### config.mk
export PLATFORM = ihp-sg13g2
export DESIGN_NAME = bin2bcd_seq
export DESIGN_NICKNAME = d
export VERILOG_FILES = /design/src/rtl/bin2bcd_seq.sv
export SDC_FILE = /design/constraint.sdc
export NUM_CORES = 1
export LEC_CHECK = 0
export BUFFER_PORTS_ARGS = -buffer_cell sg13g2_buf_2
export CAP_MARGIN = 10
export CORE_UTILIZATION = 40
export CTS_CLUSTER_SIZE = 8
export DETAILED_ROUTE_END_ITERATION = 12
export GPL_ROUTABILITY_DRIVEN = 1
export MAX_ROUTING_LAYER = Metal4
export PLACE_DENSITY = 0.59
export SYNTH_ARGS = -nofsm -noshare
export SYNTH_HDL_FRONTEND = slang
export SYNTH_SLANG_ARGS = --single-unit
### constraint.sdc
create_clock -name clk -period 1.95 [get_ports clk]
set_input_delay 0.2925 -clock clk [delete_from_list [all_inputs] [get_ports clk]]
set_output_delay 0.2925 -clock clk [all_outputs]
set_load 0.05 [all_outputs]
### src/rtl/bin2bcd_seq.sv
// Sequential 32-bit binary to packed BCD converter (shift-add-3, one bit/clk).
// Holds the last result for the 7-segment display driver between conversions.
module bin2bcd_seq #(
    parameter int WIDTH = 32,
    parameter int DIGITS = 8,
    parameter logic [4*DIGITS-1:0] ERR_CODE = 32'hEEEE_EEEE
) (
    input  logic                  clk,
    input  logic                  rst,
    input  logic                  start,
    input  logic                  auto_en,
    input  logic [WIDTH-1:0]      bin,
    output logic                  busy,
    output logic                  done,
    output logic                  ovf,
    output logic [4*DIGITS-1:0]   bcd
);

    localparam int BW = 4 * DIGITS;
    localparam int CW = $clog2(WIDTH + 1);

    function automatic logic [63:0] max_dec(input int n);
        logic [63:0] p;
        p = 64'd1;
        for (int i = 0; i < n; i++) begin
            p = p * 64'd10;
        end
        return p - 64'd1;
    endfunction

    localparam logic [63:0] MAXV = max_dec(DIGITS);

    typedef enum logic [1:0] {
        IDLE,
        SHIFT,
        DONE
    } state_t;

    state_t state;
    state_t state_nx;

    logic [WIDTH-1:0]    shreg;
    logic [BW-1:0]       acc;
    logic [BW-1:0]       acc_adj;
    logic [BW+WIDTH-1:0] shifted;
    logic [CW-1:0]       cnt;
    logic                ovf_nx;
    logic                auto_pending;
    logic                go;

    assign go = start | auto_pending;

    always_comb begin
        acc_adj = acc;
        for (int i = 0; i < DIGITS; i++) begin
            if (acc[4*i +: 4] >= 4'd5) begin
                acc_adj[4*i +: 4] = acc[4*i +: 4] + 4'd3;
            end
        end
    end

    assign shifted = {acc_adj, shreg} << 1;

    always_ff @(posedge clk) begin
        if (rst) begin
            state <= IDLE;
        end else begin
            state <= state_nx;
        end
    end

    always_comb begin
        state_nx = state;
        unique case (state)
            IDLE:    if (go) state_nx = SHIFT;
            SHIFT:   if (cnt == CW'(1)) state_nx = DONE;
            DONE:    state_nx = IDLE;
            default: state_nx = IDLE;
        endcase
    end

    always_ff @(posedge clk) begin
        if (rst) begin
            shreg        <= '0;
            acc          <= '0;
            cnt          <= '0;
            ovf_nx       <= 1'b0;
            auto_pending <= 1'b0;
            busy         <= 1'b0;
            done         <= 1'b0;
            ovf          <= 1'b0;
            bcd          <= '0;
        end else begin
            done <= 1'b0;
            unique case (state)
                IDLE: begin
                    if (go) begin
                        shreg        <= bin;
                        acc          <= '0;
                        cnt          <= CW'(WIDTH);
                        ovf_nx       <= 64'(bin) > MAXV;
                        busy         <= 1'b1;
                        auto_pending <= 1'b0;
                    end
                end
                SHIFT: begin
                    acc   <= shifted[BW+WIDTH-1 -: BW];
                    shreg <= shifted[WIDTH-1:0];
                    cnt   <= cnt - CW'(1);
                end
                DONE: begin
                    // Out-of-range inputs lose their top bits in acc; show ERR_CODE instead.
                    bcd          <= ovf_nx ? ERR_CODE : acc;
                    ovf          <= ovf_nx;
                    done         <= 1'b1;
                    busy         <= 1'b0;
                    auto_pending <= auto_en;
                end
                default: ;
            endcase
        end
    end

endmodule
==> results.json, run 1 <==
{
  "status": "complete, but fails checks",
  "failed_checks": "fanout limit",
  "maxCapViolations": 0,
  "path_max_fanout": 7,
  "clock_path_buffers": 2,
  "cts.sinks": 109,
  "relSlewSlack_pct": 87.1,
  "clk_latency_ps": 300,
  "power_frac_seq_pct": 59.0,
  "hp-start": "bin[3]",
  "power_frac_clock_pct": 34.7,
  "cp.arrival_ps": 1630,
  "critical_path_required_ps": 2120,
  "slew_violations": 0,
  "avgSynthCellArea_sq_um": 16.8,
  "switching_share_pct": 16.2,
  "postCtsSetupBuffers": 0,
  "intPower_mw": 4.49,
  "startpoint": "state[0]",
  "cts-root-buf": "buf_8",
  "fp.dieH_um": 195,
  "fin_nets": 829,
  "die_area_sq_um": 38100,
  "initial_core_util_pct": 41.4,
  "antenna_found_initial": 0,
  "total_power_mw": 5.36,
  "drv_fanout": 1,
  "post-route-period-util_pct": 75.3,
  "antenna_cells": 0,
  "end_kind": "register",
  "grt_max_degree": 17,
  "grt_usage_pct": 8.91,
  "die_w_um": 195,
  "fin_crit_ps": 1470,
  "drcViolationCount": 0,
  "rrSetupSlack_ps": 480,
  "h-tree-depth": 4,
  "vias": 4403,
  "worstSetupStartpointType": "register",
  "netlist_top_cells_count": "dfrbpq_1, nor2_1, nor3_1, nand2_1, o21ai_1",
  "cts_resized": 0,
  "synth_area_leaders": "dfrbpq_1, nor2_1, nor3_1",
  "drive_gt1_share_pct": 12.6,
  "numCtsBuffers": 17,
  "hold_class": "in -> reg",
  "design.core.area_sq_um": 24800,
  "syn_area_sq_um": 10300,
  "multi_input_area_sq_um": 4000,
  "p_switching_uw": 867,
  "portBuffers": 70,
  "ir_drop_mv": 5.24,
  "grt_first_pass_wirelength_um": 28900,
  "final_hold_viol_count": 0,
  "power_density_nw_per_um2": 449,
  "row_count": 41,
  "ys_types": 38,
  "gr-total-overflow": 0,
  "setup_violations": 0,
  "cts_tree": "done",
  "yosys_warnings": 1,
  "seqCellArea_sq_um": 5340,
  "p_leak_nw": 852,
  "grt_pass1_vias": 4593,
  "synth.largest_area_cell": "dfrbpq_1",
  "finalWirelength_um": 18000,
  "reg2reg_from": "state[0]",
  "placed_area_sq_um": 11200,
  "avgViaCountPerCell": 5.55,
  "comb_power_share_pct": 6.3,
  "tapCellCount": 0,
  "drt_first_pass_iters": 4,
  "detail_route.wl_per_cell_um": 22.6,
  "postRouteAntennaNets": 0,
  "drt_iter0_markers": 217,
  "crit_type": "reg -> reg",
  "ys_seq_area_share_pct": 52.1,
  "fin_skew_ps": 5.22,
  "fin_tns_setup_ps": 0,
  "netlist.area_leader.share_pct": 52.1,
  "io_pins": 71,
  "holdBufCountCts": 0,
  "ys_seq_elements": 109,
  "fill_cells": 1493,
  "clkTransAtPathRegs_ps": 30,
  "ys.flop_type": "dfrbpq_1",
  "worst_slew_pin_slew_ps": 324,
  "gp_congestion": 0.650,
  "syn_to_final_growth_pct": 16.5,
  "postSynthCellCount": 609,
  "fmax_mhz": 681,
  "dp_hpwl_um": 13800,
  "rsz0062_at_grt": "false",
  "design_area_sq_um": 11900,
  "synth_most_common_cell": "dfrbpq_1"
}
-- worst max-delay path: stages, from the launching register on --
cell      delay (ps)
dfrbpq_1         210
buf_1            160
nand2b_1         270
buf_1            220
buf_1            180
mux2_1           170
nor2_1            40
nor3_1            80
-- path summary, 6_finish.rpt --
path	to	cells past startpoint
max	shreg[14]	7
min	shreg[3]	3
max reg2reg	shreg[14]	7
min reg2reg	shreg[10]	2
-- cell usage in the layout, fill, tap and decap left out, types with 2 or more instances in the layout --
| cell type | instances |
|---|---|
| o21ai_1 | 52 |
| and2_1 | 2 |
| nor2_1 | 97 |
| xor2_1 | 7 |
| inv_1 | 7 |
| dfrbpq_1 | 109 |
| nor4_1 | 12 |
| mux2_1 | 18 |
| nor3_1 | 69 |
| a21oi_1 | 39 |
| or2_1 | 8 |
| buf_1 | 49 |
| buf_16 | 16 |
| nor4_2 | 2 |
| nand4_1 | 2 |
| buf_2 | 72 |
| nor2b_1 | 3 |
| tiehi | 109 |
| nand3b_1 | 9 |
| nand2b_1 | 4 |
| nand2_1 | 59 |
| a22oi_1 | 23 |
| nand3_1 | 8 |
| nor2_2 | 2 |
| nand2_2 | 2 |
| or3_1 | 2 |
-- routing by layer --
layer,routed length [um],vias up,global-route usage [%]
Metal2,9880,1930,16.1
Metal3,7880,47,10.2
Metal4,198,0,0.0347
Metal1,-,2426,-
Metal5,0,-,-
-- cell families after synthesis --
family | after synthesis | share of synthesized area (%)
other cells | 1 | 0.0708
mux | 18 | 3.18
buf+inv | 70 | 8.90
simple gates | 286 | 23.7
compound gates | 117 | 10.9
xor+xnor | 8 | 1.13
flops | 109 | 52.1
-- area by class of cell --
cell class	count	share of cell area (%)
sequential	109	44.7
multi-input combinational	429	33.4
timing repair buffer	122	8.57
tie	109	6.62
clock buffer	17	6.27
inverter	5	0.243
clock inverter	3	0.137
-- flip-flops by register name, indices dropped and copies added (netlist names) --
register / count
ovf_nx: 1
auto_pending: 1
cnt: 6
state: 2
busy: 1
shreg: 32
ovf: 1
bcd: 32
acc: 32
done: 1
-- metrics by stage --
stage	hold slack, ps	cells	setup WS, ps	utilization (%)
final	166	794	483	48.2
after global routing	155	794	327	48.2
after CTS	145	794	466	48.2
after detailed placement	281	774	488	45.1
after global placement	275	774	541	45.1
after floorplan	263	717	1030	-
-- power groups by stage --
stage	registers [mW]	clock network, mW	logic, mW
final	3.16	1.86	0.336
after CTS	3.16	1.91	0.335
after detailed placement	3.19	0	0.333
after global routing	3.17	1.99	0.375
after floorplan	3.19	0	0.292
after global placement	3.19	0	0.329
(Power assumes the default switching activity.)
==> inputs of run 2 (changes only) <==
- clock period: 1.95 -> 1.4 ns (I/O delays scaled with it)
==> run 2 against run 1 <==
The flow still finishes with violations (fanout limit). Register-to-register slack lost 280 ps. Cell area grew 1.7%. Worst hold slack lost 82 ps. Sequential power grew 39%. Cell count grew 1.5%. Largest cell class unchanged.
==> results.json, run 2 (synthesis gave the netlist of run 1 again) <==
{
  "portBuffers": 70,
  "finalWirelength_um": 18200,
  "status": "complete, but fails checks",
  "vias": 4491,
  "p_leak_nw": 840,
  "drcViolationCount": 0,
  "final_hold_viol_count": 0,
  "avgViaCountPerCell": 5.57,
  "clock_path_buffers": 2,
  "total_power_mw": 7.51,
  "worstSetupStartpointType": "register",
  "end_kind": "register",
  "initial_core_util_pct": 41.4,
  "tapCellCount": 0,
  "crit_family": "buffers and inverters",
  "postRouteAntennaNets": 0,
  "maxCapViolations": 0,
  "h-tree-depth": 4,
  "gr-total-overflow": 0,
  "critical_path_buf_inv_count": 3,
  "path_max_fanout": 8,
  "grt_max_degree": 17,
  "fin_util_pct": 49.0,
  "fin_hold_ws_ps": 83.1,
  "grt_first_pass_wirelength_um": 29700,
  "power_frac_clock_pct": 34.7,
  "crit_type": "reg -> reg",
  "fp.dieH_um": 195,
  "ir_drop_mv": 7.77,
  "holdBufCountCts": 0,
  "fill_cells": 1488,
  "setup_ws_ps": 200,
  "top_regs": "acc (32), bcd (32), shreg (32)",
  "post-route-period-util_pct": 85.7,
  "die_w_um": 195,
  "fin_crit_ps": 1200,
  "grt_pass1_vias": 4750,
  "cts-root-buf": "buf_8",
  "cts_tree": "done",
  "comb_power_share_pct": 6.7,
  "power_density_nw_per_um2": 618,
  "power_frac_seq_pct": 58.6,
  "cp.arrival_ps": 1370,
  "design.core.area_sq_um": 24800,
  "grt_usage_pct": 9.15,
  "die_area_sq_um": 38100,
  "dp_worst_setup_slack_ps": 201,
  "drt_first_pass_iters": 5,
  "antenna_found_initial": 0,
  "cts.sinks": 109,
  "row_count": 41,
  "failed_checks": "fanout limit",
  "max_stage_delay_ps": 280,
  "relSlewSlack_pct": 83.8,
  "antenna_cells": 0,
  "critical_path_required_ps": 1570,
  "drv_fanout": 1,
  "fin_tns_setup_ps": 0,
  "layout_common_cells": "dfrbpq_1, tiehi, nor2_1",
  "clkTransAtPathRegs_ps": 30,
  "gp_congestion": 0.660,
  "cts_resized": 0,
  "io_pins": 71,
  "fmax_mhz": 834,
  "path_cells": "inv_2 -> nor2_1 -> buf_8 -> buf_1 -> nand3b_1 -> a21oi_1",
  "slowest_stage": "dfrbpq_1",
  "rsz0062_at_grt": "false",
  "hold_class": "in -> reg",
  "slew_violations": 0,
  "fin_nets": 841,
  "intPower_mw": 6.29,
  "fin_skew_ps": 11.5,
  "worst_slew_pin_slew_ps": 407,
  "postCtsSetupBuffers": 0,
  "syn_to_final_growth_pct": 18.5,
  "detail_route.wl_per_cell_um": 22.6,
  "switching_share_pct": 16.3,
  "clk_latency_ps": 300,
  "drive_gt1_share_pct": 13.5,
  "p_switching_mw": 1.22,
  "numCtsBuffers": 17,
  "setup_violations": 0,
  "drt_iter0_markers": 213,
  "dp_hpwl_um": 14000
}
[run 2: changes by cell type in the layout (fill, tap and decap cells not counted)]
cell   before  now
buf_1      49   52
buf_8       1    8
buf_2      72   74
[run 2: per-stage QoR]
step / cell area [sq um] / std cells
2_1_floorplan: 11000 / 717
3_3_place_gp: 11400 / 786
3_5_place_dp: 11400 / 786
4_1_cts: 12100 / 806
5_1_grt: 12100 / 806
6_report: 12100 / 806
[run 2: per-layer routing]
layer	routed length [um]	GRT usage, %
Metal3	7840	10.4
Metal2	10100	16.6
Metal4	267	0
Metal5	0	-
[run 2: path summary, 6_finish.rpt]
path,from,endpoint,slack [ps],cells past startpoint
setup / recovery,state[1],bcd[20],200,6
hold / removal,bin[1],shreg[1],80,3
setup reg to reg,state[1],bcd[20],200,6
hold reg to reg,shreg[6],shreg[6],280,2
[run 2: cell type report]
class | instances | area (sq um) | share of cell area, %
Sequential cell | 109 | 5340 | 44.0
Multi-Input combinational cell | 429 | 4000 | 32.9
Timing Repair Buffer | 134 | 1230 | 10.1
Tie cell | 109 | 791 | 6.51
Clock buffer | 17 | 749 | 6.17
Inverter | 5 | 29.0 | 0.239
Clock inverter | 3 | 16.3 | 0.134
[run 2: worst reg2reg max path, delay by kind of cell, from the launching register on]
kind / cells / stage delay [ps]
buf+inv: 3 / 400
simple gates: 2 / 320
flops: 1 / 280
compound gates: 1 / 80
[run 2: power groups by stage]
stage	Clock (mW)	Sequential (mW)	Combinational (mW)
6_report	2.60	4.40	0.505
5_1_grt	2.80	4.41	0.566
2_1_floorplan	0	4.44	0.406
3_5_place_dp	0	4.44	0.503
3_3_place_gp	0	4.44	0.496
4_1_cts	2.68	4.40	0.505
==> inputs of run 3 (changes only) <==
- CORE_ASPECT_RATIO: unset -> 1.1
- CORE_MARGIN: unset -> 20
- RECOVER_POWER: unset -> 100
==> run 3 against run 2 <==
The run still ends with fanout limit unresolved. Core utilization decreased by 0.58 points. Clock skew decreased by 2.1 ps. First-iteration DRC count fell by 23%. Sequential share of layout area grew 0.60 points. Fmax up 1.1%. Critical path depth unchanged. Worst hold slack about the same. Critical path type unchanged.
==> results.json, run 3 (synthesis gave the netlist of run 1 again) <==
{
  "status": "complete, but fails checks",
  "failed_checks": "fanout limit",
  "gp_congestion": 0.635,
  "critical_path_required_ps": 1570,
  "detail_route.wl_per_cell_um": 22.6,
  "worstSetupStartpointType": "register",
  "fin_skew_ps": 9.41,
  "vias": 4470,
  "finalWirelength_um": 18200,
  "path_max_fanout": 8,
  "power_density_nw_per_um2": 624,
  "critical_path_buf_inv_count": 2,
  "cts_resized": 0,
  "initial_core_util_pct": 41.5,
  "dp_worst_setup_slack_ps": 220,
  "crit_family": "buffers and inverters",
  "path_common_cell": "buf_1",
  "p_leak_nw": 842,
  "path_cells": "nor2_1 -> nor2b_1 -> buf_1 -> buf_1 -> a22oi_1 -> o21ai_1",
  "portBuffers": 70,
  "numCtsBuffers": 17,
  "max_stage_delay_ps": 240,
  "row_count": 43,
  "layout_common_cells": "dfrbpq_1, tiehi, nor2_1",
  "hold_class": "in -> reg",
  "grt_pass1_vias": 4633,
  "worst_slew_pin_slew_ps": 336,
  "rrSetupSlack_ps": 210,
  "cp.arrival_ps": 1360,
  "die_area_sq_um": 40100,
  "top_regs": "acc (32), bcd (32), shreg (32)",
  "holdBufCountCts": 0,
  "syn_to_final_growth_pct": 16.9,
  "grt_max_degree": 17,
  "rsz0062_at_grt": "false",
  "post-route-period-util_pct": 84.8,
  "fin_tns_setup_ps": 0,
  "slew_violations": 0,
  "cts_tree": "done",
  "ir_drop_mv": 14.2,
  "antenna_found_initial": 0,
  "postCtsSetupBuffers": 0,
  "grt_usage_pct": 8.87,
  "relSlewSlack_pct": 86.6,
  "crit_type": "reg -> reg",
  "h-tree-depth": 4,
  "antenna_cells": 0,
  "clkTransAtPathRegs_ps": 30,
  "end_kind": "register",
  "setup_violations": 0,
  "design.core.area_sq_um": 24700,
  "drt_first_pass_iters": 4,
  "setup_ws_ps": 213,
  "fin_crit_ps": 1190,
  "fmax_mhz": 842,
  "gr-total-overflow": 0,
  "fin_nets": 841,
  "fp.dieH_um": 208,
  "cts.sinks": 109,
  "drv_fanout": 1,
  "grt_first_pass_wirelength_um": 29300,
  "maxCapViolations": 0,
  "die_w_um": 193,
  "drive_gt1_share_pct": 7.69,
  "drcViolationCount": 0,
  "dp_hpwl_um": 14200,
  "clock_path_buffers": 2,
  "slowest_stage": "dfrbpq_1",
  "drt_iter0_markers": 164,
  "cts-root-buf": "buf_8",
  "postRouteAntennaNets": 0,
  "avgViaCountPerCell": 5.55,
  "tapCellCount": 0,
  "final_hold_viol_count": 0,
  "io_pins": 71,
  "clk_latency_ps": 300
}
## run 3: cell count changes in the layout (fill, tap and decap cells not counted)
cell,delta
buf_1,+42
buf_2,-37
buf_4,-1
buf_8,-4
inv_1,+1
inv_2,-1
nor2_1,+2
nor2_2,-2
nor2b_1,+1
nor2b_2,-1
nor4_1,+1
nor4_2,-1
## run 3: final cells by class
cell class,count,area [sq um]
inverter,5,27.2
tie,109,791
fill,1507,12700
sequential,109,5340
clock inverter,3,16.3
timing repair buffer,134,1090
multi-input combinational,429,3970
clock buffer,17,749
## run 3: through the flow
step	hold slack, ps	instances	util [%]	area, sq um	power (mW)
floorplan	263	717	-	11000	4.85
finish	82.9	806	48.5	12000	7.48
detailed placement	287	786	45.7	11300	4.93
CTS	65.6	806	48.8	12100	7.56
global route	65.8	806	48.5	12000	7.74
global placement	275	786	45.7	11300	4.92
## run 3: final timing paths
check / start / to / depth (start not counted)
worst max-delay path: state[1] / shreg[10] / 6
worst max register to register: state[1] / shreg[10] / 6
worst min register to register: bcd[20] / bcd[20] / 2
worst min-delay path: bin[1] / shreg[1] / 3
## run 3: power by group
| part | total (mW) | switching [mW] | internal, mW |
|---|---|---|---|
| Combinational | 0.485 | 0.290 | 0.194 |
| Clock | 2.59 | 0.877 | 1.72 |
| Sequential | 4.40 | 0.0467 | 4.36 |
| Total | 7.48 | 1.21 | 6.27 |
## run 3: per-layer routing
metal	GRT usage (%)	up-vias	wire, um
Metal1	-	2447	-
Metal2	16.8	1968	10200
Metal3	9.60	55	7750
Metal4	0	0	313
Metal5	-	-	0
## run 3: tightest hold or removal path, stage by stage
cell and delay, ps:
buf_2 60, nand2_1 30, a21oi_1 50
